--- src/rtl/id_ex_operand_stage_if.sv ---
// Signal bundle between decode, the ID/EX operand stage and the ALU.
// The master drives decode fields and forwarding sources; the slave is the stage itself.
interface id_ex_operand_stage_if;
    logic        Stall;
    logic        Flush;
    logic        InValid;
    logic [3:0]  InALUControl;
    logic [4:0]  InRs;
    logic [4:0]  InRt;
    logic [31:0] InRsData;
    logic [31:0] InRtData;
    logic [31:0] InImm;
    logic [4:0]  InShamt;
    logic        InALUSrc;
    logic        InShiftVar;
    logic        InMemRead;
    logic        InRegWrite;
    logic [4:0]  InWriteReg;
    logic        ExMemRegWrite;
    logic [4:0]  ExMemWriteReg;
    logic [31:0] ExMemALUResult;
    logic        MemWbRegWrite;
    logic [4:0]  MemWbWriteReg;
    logic [31:0] MemWbWriteData;
    logic [3:0]  ALUControl;
    logic [31:0] A;
    logic [31:0] B;
    logic [31:0] StoreData;
    logic        OutValid;
    logic        OutMemRead;
    logic        OutRegWrite;
    logic [4:0]  OutWriteReg;
    logic        LoadUseStall;

    modport master (
        output Stall, Flush, InValid, InALUControl, InRs, InRt, InRsData, InRtData, InImm,
               InShamt, InALUSrc, InShiftVar, InMemRead, InRegWrite, InWriteReg,
               ExMemRegWrite, ExMemWriteReg, ExMemALUResult,
               MemWbRegWrite, MemWbWriteReg, MemWbWriteData,
        input  ALUControl, A, B, StoreData, OutValid, OutMemRead, OutRegWrite, OutWriteReg,
               LoadUseStall
    );

    modport slave (
        input  Stall, Flush, InValid, InALUControl, InRs, InRt, InRsData, InRtData, InImm,
               InShamt, InALUSrc, InShiftVar, InMemRead, InRegWrite, InWriteReg,
               ExMemRegWrite, ExMemWriteReg, ExMemALUResult,
               MemWbRegWrite, MemWbWriteReg, MemWbWriteData,
        output ALUControl, A, B, StoreData, OutValid, OutMemRead, OutRegWrite, OutWriteReg,
               LoadUseStall
    );
endinterface

--- src/rtl/id_ex_operand_stage.sv ---
// ID/EX register with operand forwarding, shift/immediate routing and load-use bubble insertion.
// Define SHIFT_VAR_EN to take the shift amount from rs when InShiftVar is set (sllv/srlv).
module id_ex_operand_stage (
    input logic                  Clk,
    input logic                  Reset,
    id_ex_operand_stage_if.slave bus
);
    typedef struct packed {
        logic        valid;
        logic [3:0]  alu_ctrl;
        logic [4:0]  rs;
        logic [4:0]  rt;
        logic [31:0] rs_data;
        logic [31:0] rt_data;
        logic [31:0] imm;
        logic [4:0]  shamt;
        logic        alu_src;
`ifdef SHIFT_VAR_EN
        logic        shift_var;
`endif
        logic        mem_read;
        logic        reg_write;
        logic [4:0]  write_reg;
    } stage_t;

    stage_t      stage_q, stage_d, in_fields;
    logic        load_use;
    logic        is_shift;
    logic [4:0]  shift_amt;
    logic [31:0] fwd_rs, fwd_rt;

    always_comb begin
        in_fields           = '0;
        in_fields.valid     = bus.InValid;
        in_fields.alu_ctrl  = bus.InALUControl;
        in_fields.rs        = bus.InRs;
        in_fields.rt        = bus.InRt;
        in_fields.rs_data   = bus.InRsData;
        in_fields.rt_data   = bus.InRtData;
        in_fields.imm       = bus.InImm;
        in_fields.shamt     = bus.InShamt;
        in_fields.alu_src   = bus.InALUSrc;
`ifdef SHIFT_VAR_EN
        in_fields.shift_var = bus.InShiftVar;
`endif
        in_fields.mem_read  = bus.InMemRead;
        in_fields.reg_write = bus.InRegWrite;
        in_fields.write_reg = bus.InWriteReg;
    end

`ifndef SHIFT_VAR_EN
    logic unused_shift_var;
    assign unused_shift_var = bus.InShiftVar;
`endif

    // A load in EX whose destination feeds the instruction now in decode.
    assign load_use = stage_q.valid && stage_q.mem_read && bus.InValid &&
                      (stage_q.write_reg != 5'd0) &&
                      ((stage_q.write_reg == bus.InRs) || (stage_q.write_reg == bus.InRt));

    always_comb begin
        stage_d = stage_q;
        if (bus.Flush) begin
            stage_d = '0;
        end else if (!bus.Stall) begin
            stage_d = load_use ? '0 : in_fields;
        end
    end

    always_ff @(posedge Clk) begin
        if (Reset) begin
            stage_q <= '0;
        end else begin
            stage_q <= stage_d;
        end
    end

    // EX/MEM is younger than MEM/WB, so it wins when both match.
    always_comb begin
        fwd_rs = stage_q.rs_data;
        if (bus.ExMemRegWrite && (bus.ExMemWriteReg != 5'd0) &&
            (bus.ExMemWriteReg == stage_q.rs)) begin
            fwd_rs = bus.ExMemALUResult;
        end else if (bus.MemWbRegWrite && (bus.MemWbWriteReg != 5'd0) &&
                     (bus.MemWbWriteReg == stage_q.rs)) begin
            fwd_rs = bus.MemWbWriteData;
        end
        fwd_rt = stage_q.rt_data;
        if (bus.ExMemRegWrite && (bus.ExMemWriteReg != 5'd0) &&
            (bus.ExMemWriteReg == stage_q.rt)) begin
            fwd_rt = bus.ExMemALUResult;
        end else if (bus.MemWbRegWrite && (bus.MemWbWriteReg != 5'd0) &&
                     (bus.MemWbWriteReg == stage_q.rt)) begin
            fwd_rt = bus.MemWbWriteData;
        end
    end

    always_comb begin
        is_shift  = (stage_q.alu_ctrl == 4'b0110) || (stage_q.alu_ctrl == 4'b0111);
        shift_amt = stage_q.shamt;
`ifdef SHIFT_VAR_EN
        if (stage_q.shift_var) begin
            shift_amt = fwd_rs[4:0];
        end
`endif
    end

    always_comb begin
        bus.ALUControl = stage_q.alu_ctrl;
        if (is_shift) begin
            bus.A = fwd_rt;
            bus.B = {27'd0, shift_amt};
        end else begin
            bus.A = fwd_rs;
            bus.B = stage_q.alu_src ? stage_q.imm : fwd_rt;
        end
        bus.StoreData    = fwd_rt;
        bus.OutValid     = stage_q.valid;
        bus.OutMemRead   = stage_q.valid & stage_q.mem_read;
        bus.OutRegWrite  = stage_q.valid & stage_q.reg_write;
        bus.OutWriteReg  = stage_q.write_reg;
        bus.LoadUseStall = load_use;
    end
endmodule

--- src/flat_wrapper.sv ---
// flat-port wrapper written by rule: the top's interface ports become plain ports
module id_ex_operand_stage_flat 
  (Clk, Reset, bus_Stall, bus_Flush, bus_InValid, bus_InALUControl, bus_InRs, bus_InRt, bus_InRsData, bus_InRtData, bus_InImm, bus_InShamt, bus_InALUSrc, bus_InShiftVar, bus_InMemRead, bus_InRegWrite, bus_InWriteReg, bus_ExMemRegWrite, bus_ExMemWriteReg, bus_ExMemALUResult, bus_MemWbRegWrite, bus_MemWbWriteReg, bus_MemWbWriteData, bus_ALUControl, bus_A, bus_B, bus_StoreData, bus_OutValid, bus_OutMemRead, bus_OutRegWrite, bus_OutWriteReg, bus_LoadUseStall);
  id_ex_operand_stage_if bus_i ();
  input logic Clk;
  input logic Reset;
  input wire logic [$bits(bus_i.Stall)-1:0] bus_Stall;
  input wire logic [$bits(bus_i.Flush)-1:0] bus_Flush;
  input wire logic [$bits(bus_i.InValid)-1:0] bus_InValid;
  input wire logic [$bits(bus_i.InALUControl)-1:0] bus_InALUControl;
  input wire logic [$bits(bus_i.InRs)-1:0] bus_InRs;
  input wire logic [$bits(bus_i.InRt)-1:0] bus_InRt;
  input wire logic [$bits(bus_i.InRsData)-1:0] bus_InRsData;
  input wire logic [$bits(bus_i.InRtData)-1:0] bus_InRtData;
  input wire logic [$bits(bus_i.InImm)-1:0] bus_InImm;
  input wire logic [$bits(bus_i.InShamt)-1:0] bus_InShamt;
  input wire logic [$bits(bus_i.InALUSrc)-1:0] bus_InALUSrc;
  input wire logic [$bits(bus_i.InShiftVar)-1:0] bus_InShiftVar;
  input wire logic [$bits(bus_i.InMemRead)-1:0] bus_InMemRead;
  input wire logic [$bits(bus_i.InRegWrite)-1:0] bus_InRegWrite;
  input wire logic [$bits(bus_i.InWriteReg)-1:0] bus_InWriteReg;
  input wire logic [$bits(bus_i.ExMemRegWrite)-1:0] bus_ExMemRegWrite;
  input wire logic [$bits(bus_i.ExMemWriteReg)-1:0] bus_ExMemWriteReg;
  input wire logic [$bits(bus_i.ExMemALUResult)-1:0] bus_ExMemALUResult;
  input wire logic [$bits(bus_i.MemWbRegWrite)-1:0] bus_MemWbRegWrite;
  input wire logic [$bits(bus_i.MemWbWriteReg)-1:0] bus_MemWbWriteReg;
  input wire logic [$bits(bus_i.MemWbWriteData)-1:0] bus_MemWbWriteData;
  output wire logic [$bits(bus_i.ALUControl)-1:0] bus_ALUControl;
  output wire logic [$bits(bus_i.A)-1:0] bus_A;
  output wire logic [$bits(bus_i.B)-1:0] bus_B;
  output wire logic [$bits(bus_i.StoreData)-1:0] bus_StoreData;
  output wire logic [$bits(bus_i.OutValid)-1:0] bus_OutValid;
  output wire logic [$bits(bus_i.OutMemRead)-1:0] bus_OutMemRead;
  output wire logic [$bits(bus_i.OutRegWrite)-1:0] bus_OutRegWrite;
  output wire logic [$bits(bus_i.OutWriteReg)-1:0] bus_OutWriteReg;
  output wire logic [$bits(bus_i.LoadUseStall)-1:0] bus_LoadUseStall;
  assign bus_i.Stall = bus_Stall;
  assign bus_i.Flush = bus_Flush;
  assign bus_i.InValid = bus_InValid;
  assign bus_i.InALUControl = bus_InALUControl;
  assign bus_i.InRs = bus_InRs;
  assign bus_i.InRt = bus_InRt;
  assign bus_i.InRsData = bus_InRsData;
  assign bus_i.InRtData = bus_InRtData;
  assign bus_i.InImm = bus_InImm;
  assign bus_i.InShamt = bus_InShamt;
  assign bus_i.InALUSrc = bus_InALUSrc;
  assign bus_i.InShiftVar = bus_InShiftVar;
  assign bus_i.InMemRead = bus_InMemRead;
  assign bus_i.InRegWrite = bus_InRegWrite;
  assign bus_i.InWriteReg = bus_InWriteReg;
  assign bus_i.ExMemRegWrite = bus_ExMemRegWrite;
  assign bus_i.ExMemWriteReg = bus_ExMemWriteReg;
  assign bus_i.ExMemALUResult = bus_ExMemALUResult;
  assign bus_i.MemWbRegWrite = bus_MemWbRegWrite;
  assign bus_i.MemWbWriteReg = bus_MemWbWriteReg;
  assign bus_i.MemWbWriteData = bus_MemWbWriteData;
  assign bus_ALUControl = bus_i.ALUControl;
  assign bus_A = bus_i.A;
  assign bus_B = bus_i.B;
  assign bus_StoreData = bus_i.StoreData;
  assign bus_OutValid = bus_i.OutValid;
  assign bus_OutMemRead = bus_i.OutMemRead;
  assign bus_OutRegWrite = bus_i.OutRegWrite;
  assign bus_OutWriteReg = bus_i.OutWriteReg;
  assign bus_LoadUseStall = bus_i.LoadUseStall;
  id_ex_operand_stage u_core (.Clk(Clk), .Reset(Reset), .bus(bus_i));
endmodule
--- config.mk ---
export PLATFORM = ihp-sg13g2
export DESIGN_NAME = id_ex_operand_stage_flat
export DESIGN_NICKNAME = d
export VERILOG_FILES = /design/src/rtl/id_ex_operand_stage_if.sv /design/src/rtl/id_ex_operand_stage.sv /design/src/flat_wrapper.sv
export SDC_FILE = /design/constraint.sdc
export NUM_CORES = 1
export LEC_CHECK = 0
export CAP_MARGIN = 10
export CORE_MARGIN = 17
export CORE_UTILIZATION = 60
export CTS_CLUSTER_DIAMETER = 80
export DETAILED_ROUTE_END_ITERATION = 16
export DONT_BUFFER_PORTS = 1
export PLACE_DENSITY = 0.76
export SYNTH_ARGS = -nofsm -noshare
export SYNTH_HDL_FRONTEND = slang
export SYNTH_SLANG_ARGS = --single-unit
export TNS_END_PERCENT = 30
--- constraint.sdc ---
create_clock -name Clk -period 2.8 [get_ports Clk]
set_clock_uncertainty 0.05 [all_clocks]
set_input_delay 0.84 -clock Clk [delete_from_list [all_inputs] [get_ports Clk]]
set_output_delay 0.84 -clock Clk [all_outputs]
set_load 0.02 [all_outputs]
### Word level (Yosys, flattened, before mapping)

Cells that the tools add are included.

* register bits: 124
* latch bits: 0
* bits in writable memories: 0
* memory bits (read-only): 0
* input bits: 205
* output and inout port bits: 109
* memories: 0

* add/subtract/negate cells: 0
* multiply operators: 0
* divide/modulo/power cells: 0
* $lt $le $gt $ge: 0
* eq/ne operators: 8
* shift-type cells: 0
* mux-type cells: 8
* bitwise logic cells: 2
* reduce and logical (&&, ||, !) cells: 16

Operators by type and width (number)
* $mux W32: 7
* $mux W124: 1
* $eq A5 B5 Y1: 6
* $reduce_bool A5 Y1: 3
* $logic_and A1 B1 Y1: 10
* $eq A4 B3 Y1 const B: 2
* $and A1 B1 Y1: 2
* $logic_or A1 B1 Y1: 2
* $reduce_or A2 Y1: 1

### Depth between registers and ports, before layout

Gate-level depths: netlist (run 1).

* word-level depth: 7
* mapped depth: 8

### Least setup slack after synthesis (run 1)

Ideal clock, no wire load.

* kind: in2out
* start: input bus_MemWbWriteReg[0]
* end: output bus_A[30]
* arrival time: 1.795 ns
* setup slack: 0.115 ns
* cell stages on the path: 6
* path buffers: 1
* cells stage by stage: xor2_1 -> nor4_2 -> buf_8 -> a21o_2 -> a221oi_1 -> a21o_1

* word-level cells in the longest chain between the ends: 6

RTL lines
* start: declaration: line flat_wrapper.sv:26 `input wire logic [$bits(bus_i.MemWbWriteReg)-1:0] bus_MemWbWriteReg;`
* $reduce_bool A5 Y1: line id_ex_operand_stage.sv:84, id_ex_operand_stage.sv:92
* $logic_and A1 B1 Y1: line id_ex_operand_stage.sv:84, id_ex_operand_stage.sv:92
* $logic_and A1 B1 Y1, on equally long branches: line id_ex_operand_stage.sv:84, id_ex_operand_stage.sv:92
* $mux W32, on equally long branches: line id_ex_operand_stage.sv:84, id_ex_operand_stage.sv:92
* $mux W32, on equally long branches: line id_ex_operand_stage.sv:81, id_ex_operand_stage.sv:89
* $mux W32 (*): line id_ex_operand_stage.sv:110 `if (is_shift) begin`
* end: declaration: line flat_wrapper.sv:29 `output wire logic [$bits(bus_i.A)-1:0] bus_A;`

Mark *: on every way between the ends. The rest lies on a longest branch, timed or not.

### Worst setup path in the final report (run 1)

* start: input bus_MemWbWriteReg[2]
* end: output bus_B[9]

* word-level cells in the longest chain between the ends: 7

RTL lines
* $reduce_bool A5 Y1: line id_ex_operand_stage.sv:92 `end else if (bus.MemWbRegWrite && (bus.MemWbWriteReg != 5'd0) &&`
* $logic_and A1 B1 Y1: line id_ex_operand_stage.sv:92
* $logic_and A1 B1 Y1 (*): line id_ex_operand_stage.sv:92
* $mux W32 (*): line id_ex_operand_stage.sv:92
* $mux W32 (*): line id_ex_operand_stage.sv:89 `if (bus.ExMemRegWrite && (bus.ExMemWriteReg != 5'd0) &&`
* $mux W32 (*): line id_ex_operand_stage.sv:115 `bus.B = stage_q.alu_src ? stage_q.imm : fwd_rt;`
* $mux W32 (*): line id_ex_operand_stage.sv:110
* end: declaration: line flat_wrapper.sv:30 `output wire logic [$bits(bus_i.B)-1:0] bus_B;`

Marked as above.

==> metrics.txt, run 1 <==
synthesized cell area=16,200 µm²; drt wl/cell=32.1 µm; non-filler instance count after layout=1,559; Place WS=-0.0527 ns; reg-to-reg setup timing slack=1.03 ns; Syn Inst Count=1,235; Cell Pwr Density=258 nW/µm²; Metal2 WL=23,800 µm; maxcap violations=0; initial antenna violation count=0; RSZ-0062 raised after global routing=true; Leak=0.473 µW; Ports=314; drt first-iter violations=814; Metal3 wire length=22,400 µm; Slew @ Worst Pin=0.307 ns; area of the multi-input gates=8430 µm²; CTS Buf Count=49; Hold Slack=0.229 ns; Slew Limit Fails=0; die area=39,300 µm²; fmax=348 MHz; worst vdd ir=8.26 mV; Yosys reg bits=124; CP max stage cell=nor4_1; Worst Hold Class=register to register; status=finished, violations left; TritonRoute pass-1 iters=5; Post-DP Area=19,000 µm²; worst-skew pair later-pin latency=0.37 ns; H-Tree Depth=5; clock sink count=124; count of different cell masters after synthesis=27; first-pass GRT wire length=71,200 µm; core area=26,000 µm²; CP peak stage delay=0.20 ns; Critical Path, Cell by Cell=xor2_1 -> buf_2 -> buf_8 -> buf_1 -> nor4_1 -> a22oi_1 -> and2_1 -> o21ai_1 -> buf_4; Avg Synthesized Cell Area=13.1 µm²; setup TNS=-0.311 ns; critical path launch point type=input pin; CTS tree=built; failing checks=max-fanout violations, negative setup slack; minimum clock period=2.88 ns; most frequent cell after synthesis=inv_1; clk slew on worst S/H paths=0.02 ns; Sequential Area=6070 µm²; max layer used=Metal5; clk buf depth=3; die height=198 µm; Post-DP HPWL=39,200 µm; fill count=1,013; CP required=1.91 ns; Synth top area share=0.375; synthesis-to-layout area growth=32.1%; CTS root buffer=buf_8; Via density=6.48; vias in the first global route=9,651; placed insts=1,495; DRC=0; final worst slack=-0.0757 ns; Initial Utilization=0.623; synth top area cells=dfrbpq_1, o21ai_1, a21o_1, nand2_1, inv_1; Finished Cell Area=21,400 µm²; cell taking the most area after synthesis=dfrbpq_1; dominant synthesized flop cell=dfrbpq_1; die span in x=198 µm; total grt overflow=0; final wirelength=50,000 µm; Final Hold Viols=0; Relative slew margins=0.878; Tapcells=0; Yosys warning count=1; Tot GR Track Use=0.161; via count=10,100; period utilization=1.03; Crit Path Max Fanout=7; largest net degree at the start of global routing=34; antenna cells=0; Worst Setup Path Type=input pin to output port; layout net count=1,762; RePlAce Congestion=0.620; FP Rows=42; layout cell share with drive strength beyond 1=0.196; hold_buf cts=0; Worst Path Arrival=1.99 ns; # setup viols final=14; Post-synth top cells=inv_1, o21ai_1, nand2_1; routed length on Metal4=3710 µm; sequential area share after synthesis=0.375; Buffers on Ports=0; crit end category=output port; antenna-violating nets left=0; max-fanout violation count=1
[worst max-delay path: cells and delay by family]
| family | cells | cell delay [ns] |
|---|---|---|
| buf+inv | 4 | 0.46 |
| simple gates | 2 | 0.32 |
| compound gates | 2 | 0.25 |
| xor+xnor | 1 | 0.12 |
[logic make-up after synthesis]
group,synth area share
and+or+nand+nor,0.175
DFF,0.375
other,0.000448
buffers and inverters,0.125
AOI/OAI and AO/OA,0.301
xor gates and xnor gates,0.0233
[final timing paths]
path                                      to  cells past startpoint                                   start
max                                 bus_B[9]                      9                    bus_MemWbWriteReg[2]
max reg2reg  u_core.stage_q[29]$_SDFFE_PP0N_                      8  u_core.bus.OutWriteReg[1]$_SDFFE_PP0N_
min          u_core.stage_q[38]$_SDFFE_PP0N_                      2         u_core.stage_q[38]$_SDFFE_PP0N_
min reg2reg  u_core.stage_q[38]$_SDFFE_PP0N_                      2         u_core.stage_q[38]$_SDFFE_PP0N_
[cell type report]
cell class	instances	share of cell area
Sequential cell	124	0.284
Inverter	194	0.0494
Tie cell	124	0.0421
Multi-Input combinational cell	797	0.394
Timing Repair Buffer	267	0.159
Clock buffer	49	0.0703
Clock inverter	4	0.00102
[where the power goes]
part	switching (µW)	internal (µW)	total, µW
registers	26.8	2470	2500
logic	340	255	595
clock network	727	1700	2420
[cells in the final DEF (no fill, tap or decap), types with 25 or more instances in the layout]
cell      synthesis  layout
a21o_1           99      67
a21o_2           29      61
a21oi_1          66      55
a221oi_1         38      38
a22oi_1          35      35
buf_1            87     118
buf_16            0      25
buf_2            28      52
buf_4             1      45
buf_8             3      76
dfrbpq_1        124     124
inv_1           194     198
nand2_1         163     163
nand3_1          31      31
nand3b_1         31      31
o21ai_1         184     184
tiehi             1     124
[per-layer routing]
| layer | vias up | track usage |
|---|---|---|
| Metal5 | - | 0 |
| Metal4 | 12 | 0.00765 |
| Metal3 | 588 | 0.261 |
| Metal2 | 4711 | 0.389 |
| Metal1 | 4786 | - |
[flip-flops by register name, summed over array words and instances, names as in the netlist]
| register | flops |
|---|---|
| u_core.bus.OutWriteReg | 5 |
| u_core.stage_q | 109 |
| u_core.bus.OutValid | 1 |
| u_core.bus.ALUControl | 4 |
| u_core.shift_amt | 5 |
[stage by stage]
stage | util | power, µW
6_report | 0.823 | 5510
2_1_floorplan | - | 2820
5_1_grt | 0.823 | 5640
3_5_place_dp | 0.732 | 3020
3_3_place_gp | 0.732 | 3010
4_1_cts | 0.794 | 5430
[repair_timing]
item / CTS / global route
gates resized for setup: 19 / 106
pin swaps: 10 / 85
setup endpoints to repair: 44 / 86
setup buffers: 4 / 7
No activity file was read; power rests on OpenSTA's default activity.
==> run 2: changes to the inputs <==
--- a/config.mk
+++ b/config.mk
@@ -7,11 +7,11 @@
 export LEC_CHECK = 0
 export CAP_MARGIN = 10
 export CORE_MARGIN = 17
-export CORE_UTILIZATION = 60
+export CORE_UTILIZATION = 64
 export CTS_CLUSTER_DIAMETER = 80
 export DETAILED_ROUTE_END_ITERATION = 16
 export DONT_BUFFER_PORTS = 1
-export PLACE_DENSITY = 0.76
+export PLACE_DENSITY = 0.8
 export SYNTH_ARGS = -nofsm -noshare
 export SYNTH_HDL_FRONTEND = slang
 export SYNTH_SLANG_ARGS = --single-unit
==> metrics.txt, run 2 (synthesized netlist as in run 1, its figures left out) <==
clk slew on worst S/H paths=0.02 ns; hold_buf cts=0; worst vdd ir=8.34 mV; hold path endpoint=u_core.stage_q[63]$_SDFFE_PP0N_; Int Pwr=4400 µW; via count=10,300; die height=193 µm; die span in x=193 µm; worst r2r src=u_core.bus.OutWriteReg[0]$_SDFFE_PP0N_; CTS Buf Count=49; drt first-iter violations=1,056; CP required=1.91 ns; reg-to-reg setup timing slack=0.95 ns; Worst Setup Path Type=input pin to output port; Logic pwr share=0.104; Net Sw Frac=0.195; Leak=0.410 µW; crit end category=output port; Post-DP HPWL=37,900 µm; non-filler instance count after layout=1,550; global routing's busiest layer=Metal2; failing checks=max-fanout violations, negative setup slack; CTS root buffer=buf_8; Worst Path Arrival=2.01 ns; P_sw=1070 µW; RePlAce Congestion=0.634; setup TNS=-2.87 ns; r2r worst-path depth=8; Cell Pwr Density=261 nW/µm²; Metal2 WL=23,400 µm; Ports=314; RSZ-0062 raised after global routing=true; minimum clock period=2.90 ns; hold_sp=u_core.stage_q[63]$_SDFFE_PP0N_; Worst Hold Depth=2; TritonRoute pass-1 iters=5; core area=24,500 µm²; Crit Path Max Fanout=8; Metal2 Usage GRT=0.432; layout cell share with drive strength beyond 1=0.197; synthesis-to-layout area growth=29.3%; Initial Utilization=0.660; layout net count=1,753; antenna-violating nets left=0; Tapcells=0; Tot GR Track Use=0.171; drt wl/cell=32.1 µm; CTS tree=built; Worst Hold Class=register to register; R2R Path End=u_core.stage_q[16]$_SDFFE_PP0N_; most flop-heavy register=u_core.stage_q; fmax=345 MHz; final worst slack=-0.100 ns; Metal3 Use GR=0.258; Buffers on Ports=0; Slew @ Worst Pin=0.389 ns; total grt overflow=0; clock sink count=124; critical path launch point type=input pin; first-pass GRT wire length=72,300 µm; Relative slew margins=0.845; Final Hold Viols=0; vias in the first global route=9,736; # setup viols final=68; maxcap violations=0; final wirelength=49,800 µm; placed insts=1,489; H-Tree Depth=5; Via density=6.64; largest net degree at the start of global routing=34; Metal3 wire length=21,400 µm; Slew Limit Fails=0; most frequent cells in the layout=inv_1, o21ai_1, nand2_1; period utilization=1.04; worst-skew pair later-pin latency=0.37 ns; sequential power share=0.456; initial antenna violation count=0; Clock power frac=0.440; Global Route Metal4 Usage=0.0142; Pwr Total=5470 µW; routed length on Metal4=4940 µm; antenna cells=0; clk buf depth=3; status=finished, violations left; die area=37,300 µm²; FP Rows=41; number of flip-flops in the largest register=109; most common library cell in the layout ignoring fill and taps=inv_1; max-fanout violation count=1; DRC=0; Place WS=-0.169 ns; fill count=874
==> run 2: cell types whose count changed in the layout (fill, tap and decap cells not counted), sizes merged <==
cell,change
buf,-9
==> run 2: cell type report <==
cell class / count / area (µm²) / share of cell area
clock buffers: 49 / 1500 / 0.0718
repair buffers: 258 / 3090 / 0.147
flip-flops and latches: 124 / 6070 / 0.290
tie cells: 124 / 900 / 0.0430
multi-input cells: 797 / 8300 / 0.396
inverters: 194 / 1060 / 0.0504
clock inverters: 4 / 21.8 / 0.00104
==> run 2: power by group through the flow <==
stage               sequential [µW]  clock [µW]  combinational [µW]
floorplan                      2500           0                 320
global placement               2510           0                 493
detailed placement             2510           0                 505
CTS                            2500        2400                 529
global route                   2500        2490                 609
finish                         2500        2410                 570
==> run 2: worst max-delay path by stage <==
| stage | start | to | slack (ns) | depth (start not counted) |
|---|---|---|---|---|
| 3_3_place_gp | bus_ExMemWriteReg[1] | bus_B[4] | -0.07 | 9 |
| 3_5_place_dp | bus_MemWbWriteReg[2] | bus_A[8] | -0.17 | 9 |
| 6_report | bus_ExMemWriteReg[1] | bus_B[3] | -0.10 | 9 |
| 5_1_grt | bus_ExMemWriteReg[1] | bus_B[4] | -0.15 | 9 |
| 4_1_cts | bus_ExMemWriteReg[1] | bus_A[6] | -0.04 | 8 |
| 2_1_floorplan | bus_MemWbWriteReg[0] | bus_A[30] | 0.11 | 6 |
==> run 2: metal layers <==
layer / part of all wire / up-vias
Metal4: 0.099 / 11
Metal3: 0.43 / 703
Metal5: 0.00094 / -
Metal1: - / 4764
Metal2: 0.47 / 4812
==> run 2: worst max-delay path: stages <==
cell      delay, ns
or2_1          0.09
a221oi_1       0.22
buf_4          0.19
buf_16         0.09
buf_16         0.07
a22oi_1        0.09
and2_1         0.13
o21ai_1        0.14
buf_4          0.14
==> run 2: through the flow <==
step	utilization	hold slack [ns]	instance area [µm²]
floorplan	-	0.210	17100
global placement	0.767	0.222	18800
detailed placement	0.768	0.226	18800
CTS	0.839	0.233	20600
global route	0.853	0.246	20900
finish	0.853	0.232	20900
==> run 2: what timing repair did <==
item                                    4_1_cts  5_1_grt
resized for setup                            50       60
pin swaps                                    19       50
endpoints found under the setup margin       81       93
setup buffers                                 5        4
